File: src/rtl/mips_mem_pkg.sv
// Shared widths and channel types for the fast behavioural SDRAM model.
package mips_mem_pkg;

  localparam int unsigned ADDR_WIDTH = 26;
  localparam int unsigned LEN_WIDTH  = 8;
  localparam int unsigned DATA_WIDTH = 32;

  typedef enum logic [1:0] {IDLE, WAIT, XFER, DONE} chan_state_e;

  typedef enum logic {MODE_READ, MODE_WRITE} chan_mode_e;

endpackage

File: src/rtl/fast_sdram_chan.sv
// One burst channel: accept, fixed delay, beat counting and word-index generation.
// With FAST_SDRAM_TRACE_EN defined, each accepted burst is printed.
module fast_sdram_chan
  import mips_mem_pkg::*;
#(
  parameter chan_mode_e  MODE  = MODE_READ,
  parameter int unsigned DELAY = 20,
  parameter int unsigned DEPTH = 2**20,
  parameter int unsigned IDX_W = $clog2(DEPTH)
) (
  input  logic                  clk_i,
  input  logic                  rst_i,
  input  logic                  go_i,
  input  logic [ADDR_WIDTH-1:0] base_i,
  input  logic [LEN_WIDTH-1:0]  len_i,
  input  logic                  advance_i,
  output logic                  flag_o,
  output logic                  done_o,
  output logic [IDX_W-1:0]      idx_o
);

  localparam int unsigned WORD_W = ADDR_WIDTH - 2;

  chan_state_e          state_q, state_d;
  logic [31:0]          dly_q, dly_d;
  logic [WORD_W-1:0]    base_q, base_d;
  logic [LEN_WIDTH-1:0] len_q, len_d;
  logic [LEN_WIDTH-1:0] k_q, k_d;
  logic                 flag_q, flag_d;
  logic                 done_q, done_d;
  logic [31:0]          word_sum;
  logic                 unused_base_lsb;

  assign unused_base_lsb = ^base_i[1:0];

  always_comb begin
    state_d = state_q;
    dly_d   = dly_q;
    base_d  = base_q;
    len_d   = len_q;
    k_d     = k_q;
    unique case (state_q)
      IDLE: begin
        if (go_i) begin
          base_d = base_i[ADDR_WIDTH-1:2];
          len_d  = len_i;
          k_d    = '0;
          if (DELAY == 0) begin
            state_d = (len_i == '0) ? DONE : XFER;
          end else begin
            state_d = WAIT;
            dly_d   = DELAY - 1;
          end
        end
      end
      WAIT: begin
        if (dly_q == '0) begin
          state_d = (len_q == '0) ? DONE : XFER;
        end else begin
          dly_d = dly_q - 1;
        end
      end
      XFER: begin
        if (advance_i) begin
          k_d = k_q + 1'b1;
          if ((k_q + 1'b1) == len_q) begin
            state_d = DONE;
          end
        end
      end
      DONE:    state_d = IDLE;
      default: state_d = IDLE;
    endcase
    // Read channels flag "beat available"; write channels flag "full".
    flag_d = (MODE == MODE_WRITE) ? (state_d != XFER) : (state_d == XFER);
    done_d = (state_d == DONE);
  end

  always_ff @(posedge clk_i) begin
    if (rst_i) begin
      state_q <= IDLE;
      dly_q   <= '0;
      base_q  <= '0;
      len_q   <= '0;
      k_q     <= '0;
      flag_q  <= (MODE == MODE_WRITE);
      done_q  <= 1'b0;
    end else begin
      state_q <= state_d;
      dly_q   <= dly_d;
      base_q  <= base_d;
      len_q   <= len_d;
      k_q     <= k_d;
      flag_q  <= flag_d;
      done_q  <= done_d;
    end
  end

  assign word_sum = 32'(base_q) + 32'(k_q);
  assign idx_o    = IDX_W'(word_sum % DEPTH);
  assign flag_o   = flag_q;
  assign done_o   = done_q;

`ifdef FAST_SDRAM_TRACE_EN
  always_ff @(posedge clk_i) begin
    if (!rst_i && state_q == IDLE && go_i) begin
      $display("%0t fast_sdram %s burst base=0x%h len=%0d", $time,
               (MODE == MODE_WRITE) ? "write" : "read", base_i, len_i);
    end
  end
`endif

endmodule

File: config.mk
export PLATFORM = asap7
export DESIGN_NAME = fast_sdram_chan
export DESIGN_NICKNAME = d
export VERILOG_FILES = /design/src/rtl/mips_mem_pkg.sv /design/src/rtl/fast_sdram_chan.sv
export SDC_FILE = /design/constraint.sdc
export NUM_CORES = 1
export LEC_CHECK = 0
export BUFFER_PORTS_ARGS = -buffer_cell BUFx3_ASAP7_75t_R
export CAP_MARGIN = 20
export CELL_PAD_IN_SITES_DETAIL_PLACEMENT = 1
export CELL_PAD_IN_SITES_GLOBAL_PLACEMENT = 1
export CORE_ASPECT_RATIO = 2
export CORE_MARGIN = 2.5
export CORE_UTILIZATION = 50
export CORNER = BC
export CTS_CLUSTER_SIZE = 30
export DETAILED_ROUTE_END_ITERATION = 8
export HOLD_SLACK_MARGIN = 6.0
export PLACE_DENSITY = 0.83
export SYNTH_ARGS = -nofsm -noshare
export SYNTH_HDL_FRONTEND = slang
export SYNTH_SLANG_ARGS = --single-unit
File: constraint.sdc
# times in ps, capacitances in fF
create_clock -name clk_i -period 680 [get_ports clk_i]
set_input_delay 136 -clock clk_i [delete_from_list [all_inputs] [get_ports clk_i]]
set_output_delay 136 -clock clk_i [all_outputs]
set_load 0.5 [all_outputs]
File: asap7_excerpts/config.mk
# Excerpt of asap7/config.mk
# The design's config.mk overrides what is set with ?=.
export DONT_USE_CELLS          = *x1p*_ASAP7* *xp*_ASAP7*
export DONT_USE_CELLS          += SDF* ICG*
export IO_PLACER_H             ?= M4
export IO_PLACER_V             ?= M5
export PLACE_DENSITY ?= 0.60
export MIN_ROUTING_LAYER       ?= M2
export MIN_CLK_ROUTING_LAYER   ?= M4
export MAX_ROUTING_LAYER       ?= M7
File: asap7_excerpts/tech.lef
# Excerpt of asap7/lef/asap7_tech_1x_201209.lef
LAYER M1
  TYPE ROUTING ;
  DIRECTION VERTICAL ;
  PITCH 0.036 ;
  WIDTH 0.018 ;
END M1
LAYER M2
  TYPE ROUTING ;
  DIRECTION HORIZONTAL ;
  WIDTH 0.018 ;
  PITCH 0.045 0.036 ;
END M2
LAYER M3
  TYPE ROUTING ;
  DIRECTION VERTICAL ;
  PITCH 0.036 ;
  WIDTH 0.018 ;
END M3
LAYER M4
  TYPE ROUTING ;
  DIRECTION HORIZONTAL ;
  PITCH 0.048 ;
  WIDTH 0.024 ;
END M4
LAYER M5
  TYPE ROUTING ;
  DIRECTION VERTICAL ;
  PITCH 0.048 ;
  WIDTH 0.024 ;
END M5
LAYER M6
  TYPE ROUTING ;
  DIRECTION HORIZONTAL ;
  PITCH 0.064 ;
  WIDTH 0.032 ;
END M6
LAYER M7
  TYPE ROUTING ;
  DIRECTION VERTICAL ;
  PITCH 0.064 ;
  WIDTH 0.032 ;
  TYPE ROUTING ;
  DIRECTION VERTICAL ;
END M7
# Excerpt of asap7/lef/asap7sc7p5t_28_R_1x_220121a.lef
SITE asap7sc7p5t
  CLASS CORE ;
  SIZE 0.054 BY 0.270 ;
END asap7sc7p5t
File: asap7_excerpts/setRC.tcl
# Excerpt of asap7/setRC.tcl
# Resistance in kohm and capacitance in fF, per um of wire. Final timing uses extracted values instead.
set_layer_rc -layer M2 -resistance 4.62311E-02 -capacitance 1.84542E-01
set_layer_rc -layer M3 -resistance 3.63251E-02 -capacitance 1.53955E-01
set_layer_rc -layer M4 -resistance 2.03083E-02 -capacitance 1.89434E-01
set_layer_rc -layer M5 -resistance 1.93005E-02 -capacitance 1.71593E-01
set_layer_rc -layer M6 -resistance 1.18619E-02 -capacitance 1.76146E-01
set_layer_rc -layer M7 -resistance 1.25311E-02 -capacitance 1.47030E-01
set_wire_rc -signal -resistance 3.23151E-02 -capacitance 1.73323E-01
set_wire_rc -clock -resistance 5.13971E-02 -capacitance 1.44549E-01
File: asap7_excerpts/cells.lib
/* An excerpt, not the whole library; the values are those that the flow read. It holds, for a
   selection of cell families, the type with the most instances after synthesis (run 1). It also
   covers part of the worst setup path after synthesis (run 1). Delay tables are given for some arcs
   of that path. Where several tables fit an arc's edges, the slowest sets its delay; tables that
   set no delay on this path are left out. Further tables are examples, with their first few index
   points only. Units and nominal conditions, the same in each file, are given once. Everything else
   is left out. */
/* asap7/lib/NLDM/asap7sc7p5t_AO_RVT_FF_nldm_211120.lib.gz */
library (asap7sc7p5t_AO_RVT_FF_nldm_211120) {
  delay_model : table_lookup;
  capacitive_load_unit (1,ff);
  leakage_power_unit : "1pW";
  time_unit : "1ps";
  voltage_unit : "1V";
  input_threshold_pct_fall : 50;
  input_threshold_pct_rise : 50;
  nom_temperature : 0;
  nom_voltage : 0.77;
  output_threshold_pct_fall : 50;
  output_threshold_pct_rise : 50;
  slew_lower_threshold_pct_fall : 10;
  slew_lower_threshold_pct_rise : 10;
  slew_upper_threshold_pct_fall : 90;
  slew_upper_threshold_pct_rise : 90;
  operating_conditions (PVT_0P77V_0C) {
    process : 1;
    temperature : 0;
    voltage : 0.77;
  }
  lu_table_template (delay_template_7x7_x1) {
    variable_1 : input_net_transition;
    variable_2 : total_output_net_capacitance;
  }
  cell (AO221x1_ASAP7_75t_R) {
    area : 0.1458;
    pin (Y) {
      direction : output;
      function : "(A1 * A2) + (B1 * B2) + (C)";
      max_capacitance : 46.08;
      timing () {
        related_pin : "B1";
        timing_sense : positive_unate;
        timing_type : combinational;
        when : "(A1 * !A2 * B2 * !C)";
        cell_fall (delay_template_7x7_x1) {
          index_1 ("5, 10, 20, 40, 80, 160, 320");
          index_2 ("0.72, 1.44, 2.88, 5.76, 11.52, 23.04, 46.08");
          values ( \
            "18.9433, 21.4987, 25.7485, 33.1131, 46.804, 73.5216, 126.769", \
            "20.1739, 22.728, 26.9718, 34.3538, 48.0323, 74.7578, 128.008", \
            "22.983, 25.516, 29.7602, 37.0739, 50.7698, 77.4887, 130.735", \
            "27.4806, 30.0588, 34.447, 41.9066, 55.4943, 82.2339, 135.474", \
            "33.7214, 36.3988, 40.7846, 48.3255, 62.1979, 89.0992, 142.342", \
            "42.3718, 45.2778, 49.8501, 57.498, 71.3499, 98.2934, 151.897", \
            "54.7402, 57.9834, 62.9712, 70.942, 84.9556, 111.766, 165.173" \
          );
        }
      }
    }
    pin (A1) {
      direction : input;
      capacitance : 0.524398;
    }
    pin (A2) {
      direction : input;
      capacitance : 0.490212;
    }
    pin (B1) {
      direction : input;
      capacitance : 0.570435;
    }
    pin (B2) {
      direction : input;
      capacitance : 0.537586;
    }
    pin (C) {
      direction : input;
      capacitance : 0.534412;
    }
  }
}
/* asap7/lib/NLDM/asap7sc7p5t_SIMPLE_RVT_FF_nldm_211120.lib.gz */
library (asap7sc7p5t_SIMPLE_RVT_FF_nldm_250407) {
  lu_table_template (delay_template_7x7) {
    variable_1 : input_net_transition;
    variable_2 : total_output_net_capacitance;
  }
  cell (AND3x1_ASAP7_75t_R) {
    area : 0.08748;
    cell_leakage_power : 64.4823;
    leakage_power () {
      value : 64.4823;
    }
    pin (Y) {
      direction : output;
      function : "(A * B * C)";
      max_capacitance : 46.08;
    }
    pin (A) {
      direction : input;
      capacitance : 0.653322;
    }
    pin (B) {
      direction : input;
      capacitance : 0.612447;
    }
    pin (C) {
      direction : input;
      capacitance : 0.645417;
    }
  }
  cell (NAND2x1_ASAP7_75t_R) {
    area : 0.08748;
    cell_leakage_power : 73.0228;
    leakage_power () {
      value : 73.0228;
    }
    pin (Y) {
      direction : output;
      function : "(!A) + (!B)";
      max_capacitance : 46.08;
    }
    pin (A) {
      direction : input;
      capacitance : 1.07898;
    }
    pin (B) {
      direction : input;
      capacitance : 1.08055;
    }
  }
  cell (OR2x2_ASAP7_75t_R) {
    area : 0.08748;
    pin (Y) {
      direction : output;
      function : "(A) + (B)";
      max_capacitance : 92.16;
      timing () {
        related_pin : "A";
        timing_sense : positive_unate;
        timing_type : combinational;
        cell_fall (delay_template_7x7) {
          index_1 ("5, 10, 20, 40, 80, 160, 320");
          index_2 ("1.44, 2.88, 5.76, 11.52, 23.04, 46.08, 92.16");
          values ( \
            "16.6202, 19.0773, 23.1727, 30.3887, 44.0183, 70.8838, 124.417", \
            "17.8061, 20.2612, 24.362, 31.584, 45.2245, 72.0898, 125.627", \
            "20.041, 22.4971, 26.5933, 33.8285, 47.4623, 74.31, 127.844", \
            "23.4809, 26.0188, 30.2268, 37.5396, 51.2088, 78.0433, 131.603", \
            "28.4383, 31.1127, 35.4661, 42.9243, 56.6673, 83.543, 137.121", \
            "35.5634, 38.444, 43.0284, 50.6756, 64.5327, 91.4871, 145.055", \
            "45.8059, 49.0244, 54.0396, 62.037, 76.1454, 103.123, 156.634" \
          );
        }
      }
    }
    pin (A) {
      direction : input;
      capacitance : 0.574119;
    }
    pin (B) {
      direction : input;
      capacitance : 0.572042;
    }
  }
}
/* asap7/lib/NLDM/asap7sc7p5t_SEQ_RVT_FF_nldm_220123.lib */
library (asap7sc7p5t_SEQ_RVT_FF_nldm_220123) {
  lu_table_template (delay_template_7x7) {
    variable_1 : input_net_transition;
    variable_2 : total_output_net_capacitance;
  }
  power_lut_template (passive_power_template_7x1) {
    variable_1 : input_transition_time;
  }
  cell (DFFHQNx1_ASAP7_75t_R) {
    area : 0.2916;
    leakage_power () {
      value : 150.698;
    }
    pin (QN) {
      direction : output;
      function : "IQN";
      max_capacitance : 46.08;
      timing () {
        related_pin : "CLK";
        timing_sense : non_unate;
        timing_type : rising_edge;
        cell_fall (delay_template_7x7) {
          index_1 ("5, 10, 20, 40, 80, 160, 320");
          index_2 ("0.72, 1.44, 2.88, 5.76, 11.52, 23.04, 46.08");
          values ( \
            "32.221, 35.789, 41.5655, 50.4255, 65.2031, 92.4605, 145.878", \
            "33.746, 37.3171, 43.095, 51.954, 66.7169, 93.9906, 147.409", \
            "36.461, 40.0331, 45.8049, 54.6668, 69.46, 96.7046, 150.123", \
            "40.3932, 43.9543, 49.7248, 58.5865, 73.3693, 100.627, 154.045", \
            "45.564, 49.1282, 54.8955, 63.7651, 78.5317, 105.809, 159.231", \
            "52.3004, 55.8437, 61.6145, 70.4879, 85.2735, 112.537, 165.966", \
            "60.604, 64.1543, 69.9242, 78.7897, 93.5819, 120.861, 174.31" \
          );
        }
      }
    }
    pin (CLK) {
      direction : input;
      capacitance : 0.52201;
      internal_power () {
        when : "(!D * !QN)";
        fall_power (passive_power_template_7x1) {
          index_1 ("5, 10, 20");
          values ( \
            "0.729938, 0.724046, 0.718802" \
          );
        }
      }
    }
    pin (D) {
      direction : input;
      capacitance : 0.62135;
    }
    ff (IQN,IQNN) {
      clocked_on : "CLK";
      next_state : "!D";
    }
  }
}
== Cells and area after synthesis (run 1), for the excerpt's cell types ==
{| class="wikitable"
|+ Instances and area
! cell !! count !! area of all instances (µm²)
|-
| DFFHQNx1 || 72 || 20.995
|-
| NAND2x1 || 40 || 3.499
|-
| AND3x1 || 30 || 2.624
|-
| OR2x2 || 7 || 0.612
|-
| AO221x1 || 2 || 0.292
|-
| other types (25) || 288 || 30.822
|-
| all cells || 439 || 58.845
|}

== Slew, load and delay along the worst setup path after synthesis (run 1) ==
Ideal clock, no wire load.

* Kind: register -> output
* Launch clock arrival: 0.0 ps

{| class="wikitable"
|+ Arcs
! cell !! arc !! edges !! input slew (ps) !! output load (fF) !! arc delay (ps) !! output arrival (ps)
|-
| DFFHQNx1 || CLK->QN || rise->fall || 0.0 || 0.58 || 30.0 || 30.0
|-
| BUFx2 || A->Y || fall->fall || 12.0 || 8.30 || 24.7 || 54.7
|-
| OR2x2 || A->Y || fall->fall || 23.4 || 1.76 || 21.2 || 75.9
|-
| INVx1 || A->Y || fall->rise || 9.1 || 1.65 || 9.0 || 84.9
|-
| FAx1 || CI->CON || rise->fall || 12.3 || 1.71 || 17.3 || 102.2
|-
| AO21x1 || B->Y || fall->fall || 27.5 || 1.00 || 20.3 || 122.5
|-
| AO221x1 || B1->Y || fall->fall || 9.1 || 0.55 || 19.4 || 141.9
|-
| AND2x2 || A->Y || fall->fall || 8.1 || 1.70 || 16.2 || 158.1
|-
| OA21x2 || A1->Y || fall->fall || 7.9 || 5.11 || 23.3 || 181.4
|-
| OR4x2 || C->Y || fall->fall || 17.0 || 5.27 || 40.9 || 222.3
|-
| OR4x1 || D->Y || fall->fall || 22.1 || 1.08 || 29.5 || 251.7
|-
| XOR2x2 || B->Y || fall->rise || 12.2 || 0.50 || 24.3 || 276.0
|}

* Data arrival time: 276.0 ps
* Required time: 544.0 ps
* Path slack: 268.0 ps

==> results of run 1 <==
cell type report:
type	count	area share
Timing Repair Buffer	54	0.0703
Multi-Input combinational cell	323	0.520
Tap cell	112	0.0486
Sequential cell	72	0.312
Inverter	18	0.0117
Clock inverter	3	0.00412
Clock buffer	13	0.0336
state kept, by name (all words and copies together), names as in the netlist:
name and cells:
state_q 2, base_q 20, dly_q 32, k_q 8, flag_o 1, len_q 8, done_o 1
Yosys cell counts, types with 2 or more instances:
master / n
AO21x1_ASAP7_75t_R: 13
DFFHQNx1_ASAP7_75t_R: 72
INVx1_ASAP7_75t_R: 18
XOR2x2_ASAP7_75t_R: 21
NOR2x1_ASAP7_75t_R: 19
OAI21x1_ASAP7_75t_R: 7
NAND3x1_ASAP7_75t_R: 3
BUFx2_ASAP7_75t_R: 20
AOI21x1_ASAP7_75t_R: 14
BUFx3_ASAP7_75t_R: 3
AND3x1_ASAP7_75t_R: 30
OR4x1_ASAP7_75t_R: 7
OA21x2_ASAP7_75t_R: 29
AND5x1_ASAP7_75t_R: 10
OR3x1_ASAP7_75t_R: 16
XNOR2x2_ASAP7_75t_R: 24
BUFx6f_ASAP7_75t_R: 2
OA211x2_ASAP7_75t_R: 29
AO221x1_ASAP7_75t_R: 2
NAND2x1_ASAP7_75t_R: 40
AND2x2_ASAP7_75t_R: 29
MAJx2_ASAP7_75t_R: 6
AO22x1_ASAP7_75t_R: 2
AND4x1_ASAP7_75t_R: 11
OR2x2_ASAP7_75t_R: 7
report_power, final:
| part | switching (mW) | internal [mW] |
|---|---|---|
| logic | 0.251 | 0.318 |
| clock network | 0.0632 | 0.0934 |
| registers | 0.0706 | 0.261 |
through the flow:
step | utilization | hold slack, ps | instance area [um^2] | power [mW] | setup WS [ps]
2_1_floorplan | - | 43.4 | 58.8 | 0.833 | 268
3_3_place_gp | 0.562 | 44.5 | 64.7 | 0.897 | 239
3_5_place_dp | 0.562 | 46.6 | 64.7 | 0.907 | 235
4_1_cts | 0.584 | 46.6 | 67.2 | 1.06 | 182
5_1_grt | 0.584 | 48.5 | 67.2 | 1.09 | 172
6_report | 0.584 | 46.7 | 67.2 | 1.06 | 183
layer usage:
metal / routed length (um) / vias up / share of wire / track usage
M1: - / 1609 / - / -
M2: 383 / 2123 / 0.31 / 0.0875
M3: 700 / 110 / 0.57 / 0.141
M4: 54 / 50 / 0.044 / 0.0154
M5: 92 / 2 / 0.075 / 0.0330
M6: 0 / 0 / 0 / 0
M7: 0 / - / 0 / 0
critical path: cells and delay by family, from the launching register on:
kind / cells / cell delay, ps
and+or+nand+nor: 4 / 116
AOI/OAI and AO/OA: 3 / 66
DFF: 1 / 63
xor gates and xnor gates: 1 / 25
buffers and inverters: 2 / 21
adders and majority gates: 1 / 18
worst paths after layout:
kind	startpoint	to	slack, ps	cells after the start
worst max-delay path	k_q[0]	idx_o[17]	183	11
worst min-delay path	dly_q[31]	dly_q[31]	47	2
worst max register to register	state_q[1]	dly_q[16]	381	8
worst min register to register	dly_q[31]	dly_q[31]	47	2
logic make-up after synthesis:
kind of cell | share of synthesized area
AO/OA/AOI/OAI | 0.181
adder cells (fa/ha/maj) | 0.0168
flip-flops | 0.357
XOR/XNOR | 0.123
buffers and inverters | 0.0496
AND/OR/NAND/NOR | 0.274
==> run summary, run 1 <==
The flow ran to the end, and the final reports show no timing, DRC or antenna violations. For the level count of the clock H-tree, the log shows 3. TritonCTS built the clock tree. The final setup skew is 3.55 ps, and the number of synthesized register bits is 72.

The largest single stage delay on the critical path is 63 ps. The async set-reset flop share out of synthesis is 0, and the worst voltage drop across the vdd grid is 3070 uV. The synthesized netlist contains 30 unique library cells.

Entering global routing, the biggest net connects 58 pins. The share of the synthesized area in the top cell type was 0.357; the number of violations of the max-capacitance limit was 0. The signal on the critical path passes through OR2x2 > INVx1 > FAx1 > AO21x1 > AO221x1 > AND2x2 > OA21x2 > OR4x2 > OR4x1 > XOR2x2 > BUFx3. No sink is reached through more buffers than the 2 on the longest clock path. The proportion of layout cells with a drive suffix above 1 is 0.449. Netlist area before placement: 58.8 um^2.

The most used flip-flop cell after synthesis is DFFHQNx1_ASAP7_75t_R. The die is 12.7 um wide. STA puts the critical path data arrival time at 361 ps. The path class of the tightest hold or removal check is register to register. Wires add up to 1230 um. The floorplan has 56 rows.

The mean area per synthesized cell was 0.134 um^2. Static timing analysis puts the maximum clock frequency at 2010 MHz. The warning count from the yosys run came out at 1. The worst setup path is captured at an output pin.

The area growth from synthesis to layout is 14.3%. The first global-routing pass estimated 1920 um of wire. The final count of negative-setup-slack endpoints came out at 0. The core region area is 115 um^2.

For the data required time of the critical path, the log shows 544 ps. STA classifies the critical path startpoint as a register. The remaining design rule violation count was 0.

The effective utilization at floorplan came out at 0.511. The number of hold violations in the final report came out at 0. After clock tree synthesis, the setup repair step added 0 buffers. The biggest fanout along the worst timing path was 10; the number of fill cells in the layout was 824. Across the whole layout, storage elements account for 21.0 um^2. Counting I/O delays and the setup requirement, the final critical path takes 497 ps. Ranked by total cell area, the synthesized netlist is headed by DFFHQNx1_ASAP7_75t_R (36%), XNOR2x2_ASAP7_75t_R (6.5%), NAND2x1_ASAP7_75t_R (5.9%). Synthesis handed over a netlist of 439 instances. Once detailed placement completed, the half-perimeter wirelength came to 982 um.

The number of primary I/O pins came out at 60. The final total negative setup slack was 0 ps. The height of the die is 20.3 um, and the remaining global-route overflow is 0. The setup path with the least slack is of type register to output pin. The relative slew slack is 0.496, and the quantity of I/O buffers inserted on ports is 53. After detailed routing, the number of vias per cell comes to 6.54.

The cts-stage hold buffer count is 0, and the total power density per cell area is 15700 nW/um^2. In the layout the commonest cells are DFFHQNx1_ASAP7_75t_R (72), BUFx3_ASAP7_75t_R (54), NAND2x1_ASAP7_75t_R (40), AND3x1_ASAP7_75t_R (30). In this run, the number of DRC markers left after iteration 0 of detailed routing was 47.

The tools report the number of slew-limit violations in the final report as 0. The analysis attributes to cell leakage a power of 44.9 nW. The wire length per cell is 2.07 um, and the placer's final routability congestion estimate is 0.549. The total nets after synthesis is 478.

The transition at the pin with the smallest max-transition slack is 161 ps, and the via count of the first global-routing pass is 4094. The most common library cell in the layout ignoring fill and taps was DFFHQNx1_ASAP7_75t_R. The final critical-path share of the clock period works out to 0.730. Die area: 258 um^2. The number of antenna diodes in the final layout is 0. The number of clock buffers added by TritonCTS is 9.

The slowest cell on the critical path was DFFHQNx1_ASAP7_75t_R. The register area share after synthesis is 0.357, and the total via count after detailed routing is 3894. First-pass detailed-route iteration total: 3. For this run, the post-layout net count is 517. Clock-pin slew was measured on the worst setup and hold paths at 18 ps. Including well taps, the total number of placed cells is 579. The run gives 72 as the count of clock tree sinks. Of all cell types, the one taking the most synthesized area is DFFHQNx1_ASAP7_75t_R.

For the worst-skew pair, the clock arrives at the later sink with an insertion delay of 48 ps. The multi-input combinational cells in the finished layout cover a total of 34.9 um^2. The cell sitting at the root of the clock tree is a BUFx4_ASAP7_75t_R. Setup repair after global routing left no endpoint under its margin. The finished layout holds 595 standard cells, fillers aside. The logs give 0 for the number of instances resized during post-cts repair and 0 for the post-route antenna net violation count. The total global routing track utilization came out at 0.0576.
No activity file was read; power rests on OpenSTA's default activity.
==> run 2: changes to the inputs <==
--- a/config.mk
+++ b/config.mk
@@ -11,12 +11,12 @@
 export CELL_PAD_IN_SITES_GLOBAL_PLACEMENT = 1
 export CORE_ASPECT_RATIO = 2
 export CORE_MARGIN = 2.5
-export CORE_UTILIZATION = 50
+export CORE_UTILIZATION = 46
 export CORNER = BC
 export CTS_CLUSTER_SIZE = 30
 export DETAILED_ROUTE_END_ITERATION = 8
 export HOLD_SLACK_MARGIN = 6.0
-export PLACE_DENSITY = 0.83
+export PLACE_DENSITY = 0.77
 export SYNTH_ARGS = -nofsm -noshare
 export SYNTH_HDL_FRONTEND = slang
 export SYNTH_SLANG_ARGS = --single-unit
==> constraint.sdc (replaced) <==
# times in ps, capacitances in fF
create_clock -name clk_i -period 470 [get_ports clk_i]
set_input_delay 94 -clock clk_i [delete_from_list [all_inputs] [get_ports clk_i]]
set_output_delay 94 -clock clk_i [all_outputs]
set_load 0.5 [all_outputs]
==> run 2 against run 1 <==
  * Clock skew hardly changed
  * Register-to-register slack worse by 170 ps
  * Cell count is 1.2% higher
  * Critical endpoint unchanged
  * Largest cell class unchanged
==> run summary, run 2 (same netlist as run 1, synthesis figures left out) <==
The run finished with clean final reports. Ranked by flip-flop count, first place goes to dly_q. The run gives 273 um^2 (+5.9%) as the die area.

The upper clock frequency limit was 2280 MHz; the remaining design rule violation count was 0 (unchanged). The level count of the clock H-tree was 3 (unchanged); the count of clock tree sinks was 72 (unchanged). In this run the worst setup path begins at k_q[1]. Most common library cell in the layout ignoring fill and taps: DFFHQNx1_ASAP7_75t_R. The effective utilization at floorplan was 0.473 (-0.0378); the clock share of power was 0.119 (-0.029). The number of violations of the max-capacitance limit came out at 0 (unchanged). The average via count per standard cell works out to 6.51 (-0.58%).

The final critical-path share of the clock period came out at 0.933. The flip-flop count of the largest register after layout was 32 (unchanged); the number of cell rows was 58 (+3.6%). Net total in the final layout: 520 (+0.58%). Slowest cell on the critical path: DFFHQNx1_ASAP7_75t_R. The number of antenna diodes was 0 (unchanged); the number of slew-limit violations in the final report was 0 (unchanged).

The total global routing track utilization was 0.0557 (-0.00188). STA classifies the critical path startpoint as a register. Die span in x: 13.0 um (+2.6%). For the initial detailed-routing violation count, the log shows 72 (+53%). The tools report the first-pass GRT wire length as 1960 um (+1.7%). The leakage power came out at 44.6 nW (-0.60%). The tightest min-delay check is of the register to register type.

Setup repair after global routing left no endpoint under its margin. The height of the die is 21.0 um (+3.2%). The cts-stage hold buffer count is 0 (unchanged), and the transition at the pin with the smallest max-transition slack is 135 ps (-26.2 ps). The run gives 124 um^2 (+8.0%) as the core region area. The relative slew slack is 0.577 (+0.0818), and the final cell area excluding filler cells is 67.1 um^2 (-0.22%). The M2 wire length came out at 385 um (+0.52%).

The biggest fanout along the worst timing path came out at 7 (-3). The run gives 989 um (+0.72%) as the sum of net half-perimeters after detailed placement. The logs give 345 ps (-16 ps) for the data arrival time of the critical path and 0 (unchanged) for the number of setup buffers added after CTS.

The buffer cell driving the clock tree root was BUFx4_ASAP7_75t_R. The total clock buffers created by CTS is 9 (unchanged), and the sum of M3 wire segment lengths after detailed routing is 705 um (+0.71%). The tools report the share of total power in combinational logic as 0.557 (+0.019). The logs give 60 (unchanged) for the number of primary I/O pins and 65.2 um^2 (+0.79%) for the cell area reported after detailed placement.

In the final layout, the registers with the most flip-flops are dly_q: 32 flops, base_q: 20 flops. The clock period minus worst slack works out to 439 ps. The sum of M4 wire segment lengths after detailed routing is 60 um (+11%), and the pin count of the biggest net entering global routing is 57 (-1.7%). For the post-route antenna net violation count, the log shows 0 (unchanged). The total length of routed wires was 1230 um (-0.24%); the total power density per cell area was 22000 nW/um^2 (+40%). The critical path in this run is classified as register to output pin. The placer's final routability congestion estimate came out at 0.553 (+0.75%). The internal power is 0.926 mW (+38%). The worst register-to-register path begins at state_q[1]. The first-pass detailed-route iteration total is 4 (+1).

The signal on the critical path passes through INVx1 > FAx1 > AO21x1 > AO221x1 > AND2x2 > OA21x2 > OR4x2 > OR4x1 > XOR2x2 > BUFx3. Proportion of layout cells with a drive suffix above 1: 0.455 (+0.00546). The wire length per cell was 2.04 um (-1.4%). The clock transition at the registers of the reported paths was 17 ps (about the same); the remaining global-route overflow was 0 (unchanged). The data required time of the critical path came out at 376 ps (-168 ps). For the worst voltage drop across the vdd grid, the log shows 4810 uV (+57%). For the clock network latency to the later pin of the worst-skew pair, the log shows 47 ps (about the same). The top cell types in the final layout, fill and taps aside, are DFFHQNx1_ASAP7_75t_R (72), BUFx3_ASAP7_75t_R (57), NAND2x1_ASAP7_75t_R (40), AND3x1_ASAP7_75t_R (30). The area overhead of the layout relative to synthesis was 14.0%; the quantity of I/O buffers inserted on ports was 53 (unchanged). TritonCTS built the clock tree.

For the final setup skew, the log shows 3.56 ps (+0.00620 ps). The number of instances resized during post-cts repair is 0 (unchanged), and the register share of total power is 0.324 (+0.011). The number of hold violations in the final report is 0 (unchanged), and the maximum buffer depth of the clock tree is 2 (unchanged).

The via count of the first global-routing pass is 4085 (-0.22%), and the total via count after detailed routing is 3917 (+0.59%). The startpoint identified for the worst hold timing path is dly_q[31]. The switching share of power was 0.373 (+0.00923); the final count of negative-setup-slack endpoints was 0 (unchanged).

Category of the worst setup path capture point: an output pin. The net load switching power came out at 0.552 mW (+43%). The power consumption came out at 1.48 mW (+40%). The maximum cell stage delay along the critical path is 56 ps (-6 ps). The tools report the final total negative setup slack as 0 ps (unchanged).
==> run 2: cell types whose count changed in the layout (fill, tap and decap cells not counted), sizes merged <==
cell  previous run  this run
BUF             67        70
==> run 2: final timing paths <==
path / end / slack [ps] / cells past startpoint
worst max-delay path: idx_o[17] / 31 / 10
worst min-delay path: dly_q[31] / 46 / 2
worst max register to register: dly_q[16] / 213 / 6
worst min register to register: dly_q[31] / 46 / 2
==> run 2: layer usage <==
| layer | vias to the layer above | track usage | share of wire |
|---|---|---|---|
| M1 | 1614 | - | - |
| M2 | 2144 | 0.0875 | 0.31 |
| M3 | 112 | 0.136 | 0.57 |
| M4 | 47 | 0.0161 | 0.049 |
| M5 | 0 | 0.0269 | 0.063 |
| M6 | 0 | 0 | 0 |
| M7 | - | 0 | 0 |
==> run 2: worst max-delay path: cells and delay by family, from the launching register on <==
| kind | cells | cell delay (ps) |
|---|---|---|
| buffers and inverters | 2 | 34 |
| AO/OA/AOI/OAI | 3 | 66 |
| AND/OR/NAND/NOR | 3 | 90 |
| XOR/XNOR | 1 | 25 |
| flip-flops | 1 | 56 |
| adder cells (fa/ha/maj) | 1 | 23 |
==> run 2: area by class of cell <==
class	count	area (um^2)
multi-input combinational	323	35.1
tap	116	3.38
fill	868	57.2
clock buffer	13	1.62
timing repair buffer	57	4.99
inverter	18	0.787
sequential	72	21.0
clock inverter	3	0.262
==> run 2: metrics by stage <==
stage	cells	hold slack, ps	utilization	setup WS (ps)
2_1_floorplan	439	43.4	-	100
3_3_place_gp	586	45.0	0.525	84.4
3_5_place_dp	586	45.2	0.525	82.9
4_1_cts	602	45.5	0.540	30.5
5_1_grt	602	47.9	0.540	19.3
6_report	602	45.8	0.540	31.4
==> run 2: power by group through the flow <==
stage | logic (mW) | registers [mW] | clock network, mW
5_1_grt | 0.859 | 0.487 | 0.184
3_3_place_gp | 0.814 | 0.488 | 0
2_1_floorplan | 0.736 | 0.469 | 0
6_report | 0.822 | 0.479 | 0.176
3_5_place_dp | 0.825 | 0.490 | 0
4_1_cts | 0.828 | 0.481 | 0.177
==> run 3: changes to the inputs <==
--- a/config.mk
+++ b/config.mk
@@ -16,6 +16,7 @@
 export CTS_CLUSTER_SIZE = 30
 export DETAILED_ROUTE_END_ITERATION = 8
 export HOLD_SLACK_MARGIN = 6.0
+export MAX_ROUTING_LAYER = M5
 export PLACE_DENSITY = 0.77
 export SYNTH_ARGS = -nofsm -noshare
 export SYNTH_HDL_FRONTEND = slang
==> run 3 against run 2 <==
  * Cell count is the same
  * Hold slack gained 1.1 ps
  * Utilization grew 0.59 points
  * Cell area grew 1.1%
  * Sequential cell count is the same
  * Setup slack gained 0.44 ps
  * Global-route usage grew 1.8 points
  * Count of clock-buffer cells in the layout is the same
  * Wire length grew 2.2%
  * Clock power grew 31%
  * Critical path depth is the same
==> run summary, run 3 (same netlist as run 1, synthesis figures left out) <==
The height of the die came out at 21.0 um (unchanged). The most common library cell in the layout ignoring fill and taps was DFFHQNx1_ASAP7_75t_R. The clock transition at the registers of the reported paths is 18 ps (about the same), and the maximum cell stage delay along the critical path is 57 ps (about the same).

The post-route antenna net violation count came out at 0 (unchanged). The biggest fanout along the worst timing path was 7 (unchanged). Startpoint of the lowest-slack register-to-register path: state_q[1]. The number of instances resized during post-cts repair is 0 (unchanged), and the sequential cell area is 21.0 um^2 (unchanged). The worst voltage drop across the vdd grid was 4590 uV (-4.7%). The tools report the total clock buffers created by CTS as 9 (unchanged). Upper clock frequency limit: 2280 MHz (+0.10%). The tools report the count of clock tree sinks as 72 (unchanged).

The tools report the cts-stage hold buffer count as 0 (unchanged). The run finished with clean final reports. The placer's final routability congestion estimate is 0.601 (+8.5%). The logs give 0 (unchanged) for the remaining design rule violation count and 0 (unchanged) for the number of setup buffers added after CTS. Pre-CTS worst setup slack: 82.9 ps (-0.0255 ps).

The number of fill cells in the layout was 882 (+1.6%). TritonCTS built the clock tree. For the initial detailed-routing violation count, the log shows 113 (+57%). The final count of negative-setup-slack endpoints came out at 0 (unchanged). For the effective utilization at floorplan, the log shows 0.473 (unchanged). The signal on the critical path passes through INVx1 > FAx1 > AO21x1 > AO221x1 > AND2x2 > OA21x2 > OR4x2 > OR4x1 > XOR2x2 > BUFx3. Setup repair after global routing left no endpoint under its margin. The number of violations of the max-capacitance limit is 0 (unchanged), and the remaining global-route overflow is 0 (unchanged). Worst hold path depth: 2 (unchanged). The data required time of the critical path came out at 376 ps (about the same). The number of cell rows is 58 (unchanged), and the M2 wire length is 387 um (+0.52%). The final critical-path share of the clock period was 0.932 (-0.000940).

The tools report the first-pass GRT wire length as 1990 um (+1.7%). On the critical path the largest part of the delay comes from simple AND/OR/NAND/NOR gates. In the final layout, the registers with the most flip-flops are dly_q: 32 flops, base_q: 20 flops. The top cell types in the final layout, fill and taps aside, are DFFHQNx1_ASAP7_75t_R (72), BUFx3_ASAP7_75t_R (57), NAND2x1_ASAP7_75t_R (40), AND3x1_ASAP7_75t_R (30). The register with the most flip-flops in the final layout is dly_q. The proportion of layout cells with a drive suffix above 1 works out to 0.455 (unchanged).

For the level count of the clock H-tree, the log shows 3 (unchanged). Classification of the worst setup path: register to output pin. The tools report the cell area reported after detailed placement as 65.2 um^2 (unchanged). Worst hold-check path type: register to register. The largest individual stage delay along the critical path comes from the cell DFFHQNx1_ASAP7_75t_R. The number of hold violations in the final report was 0 (unchanged); the area overhead of the layout relative to synthesis was 15.3%. The logs give 3901 (-0.41%) for the total via count after detailed routing and 1010 um (+1.8%) for the sum of net half-perimeters after detailed placement. The count of buffering cells on the critical path with inverters included is 2 (unchanged), and the via count of the first global-routing pass is 4145 (+1.5%). Die span in x: 13.0 um (unchanged).

STA classifies the critical path startpoint as a register. The quantity of I/O buffers inserted on ports works out to 53 (unchanged). For the total length of routed wires, the log shows 1260 um (+2.2%). The flip-flop count of the largest register after layout works out to 32 (unchanged). The slack of the worst reg-to-reg path came out at 210 ps (-4 ps). First-pass detailed-route iteration total: 3 (-1).

The category of the worst setup path capture point is an output pin. Buffer cell driving the clock tree root: BUFx4_ASAP7_75t_R. The total global routing track utilization is 0.0742 (+0.0185), and the core region area is 124 um^2 (unchanged). Pin count of the biggest net entering global routing: 57 (unchanged). The final cell area excluding filler cells is 67.8 um^2 (+1.1%), and the transition at the pin with the smallest max-transition slack is 134 ps (-1.48 ps). For the die area, the log shows 273 um^2 (unchanged). The area used by multi-input combinational logic is 35.1 um^2 (unchanged), and the maximum buffer depth of the clock tree is 2 (unchanged). The average via count per standard cell came out at 6.48 (-0.41%). The tools report the net total in the final layout as 520 (unchanged). The tools report the final total negative setup slack as 0 ps (unchanged).

The clock network latency to the later pin of the worst-skew pair came out at 48 ps (about the same). Worst hold path endpoint: dly_q[31]. In this run the critical register-to-register path is captured at dly_q[16]. The run gives 31.9 ps (+0.442 ps) as the final setup slack of the worst path. The total power density per cell area came out at 22700 nW/um^2 (+2.9%). The leakage power is 45.4 nW (+1.9%), and the data arrival time of the critical path is 344 ps (about the same). The number of slew-limit violations in the final report is 0 (unchanged), and the cell depth of the worst flop-to-flop path is 6 (unchanged).

For the final setup skew, the log shows 3.76 ps (+0.198 ps). The tools report the start point of the worst min-delay path as dly_q[31]. Sum of M3 wire segment lengths after detailed routing: 738 um (+4.7%). Sum of M4 wire segment lengths after detailed routing: 69 um (+15%). The run gives 0 (unchanged) as the number of antenna diodes. The number of primary I/O pins was 60 (unchanged); the clock period minus worst slack was 438 ps (-0.442 ps). The wire length per cell was 2.09 um (+2.2%). The relative slew slack was 0.582 (+0.00462).
[run 3: cell types whose count changed in the layout (fill, tap and decap cells not counted)]
cell                previous run  this run
BUFx24_ASAP7_75t_R             1         3
BUFx2_ASAP7_75t_R              2         0
[run 3: per-layer routing]
metal	global-route usage	part of all wire
M5	0.0229	0.049
M2	0.0873	0.31
M3	0.141	0.59
M4	0.0200	0.055
M6	-	0
M7	-	0
[run 3: how the worst max path moves through the flow]
stage,from,endpoint,slack (ps),cells after the start
final,k_q[1],idx_o[17],32,10
after global placement,k_q[1],idx_o[17],84,10
after floorplan,k_q[0],idx_o[17],100,11
after CTS,k_q[1],idx_o[17],30,10
after detailed placement,k_q[1],idx_o[17],83,10
after global routing,k_q[1],idx_o[17],19,10
[run 3: area by class of cell]
class | count | area share
multi-input combinational | 323 | 0.517
timing repair buffer | 57 | 0.0735
sequential | 72 | 0.310
clock inverter | 3 | 0.00387
clock buffer | 13 | 0.0346
tap | 116 | 0.0499
inverter | 18 | 0.0116
[run 3: tightest hold or removal path: stages, from the launching register on]
cell and delay, ps:
DFFHQNx1_ASAP7_75t_R 42, OR4x1_ASAP7_75t_R 13, INVx1_ASAP7_75t_R 5
[run 3: per-stage QoR]
stage / hold WS [ps] / power, mW / utilization / std cells
after CTS: 46.3 / 1.54 / 0.546 / 602
after floorplan: 43.4 / 1.20 / - / 439
final: 46.9 / 1.54 / 0.546 / 602
after global placement: 45.0 / 1.30 / 0.525 / 586
after global routing: 48.9 / 1.58 / 0.546 / 602
after detailed placement: 45.0 / 1.32 / 0.525 / 586
[run 3: power by group]
part	internal (mW)	switching, mW
Combinational	0.460	0.366
Clock	0.139	0.0908
Sequential	0.377	0.103
Total	0.977	0.560
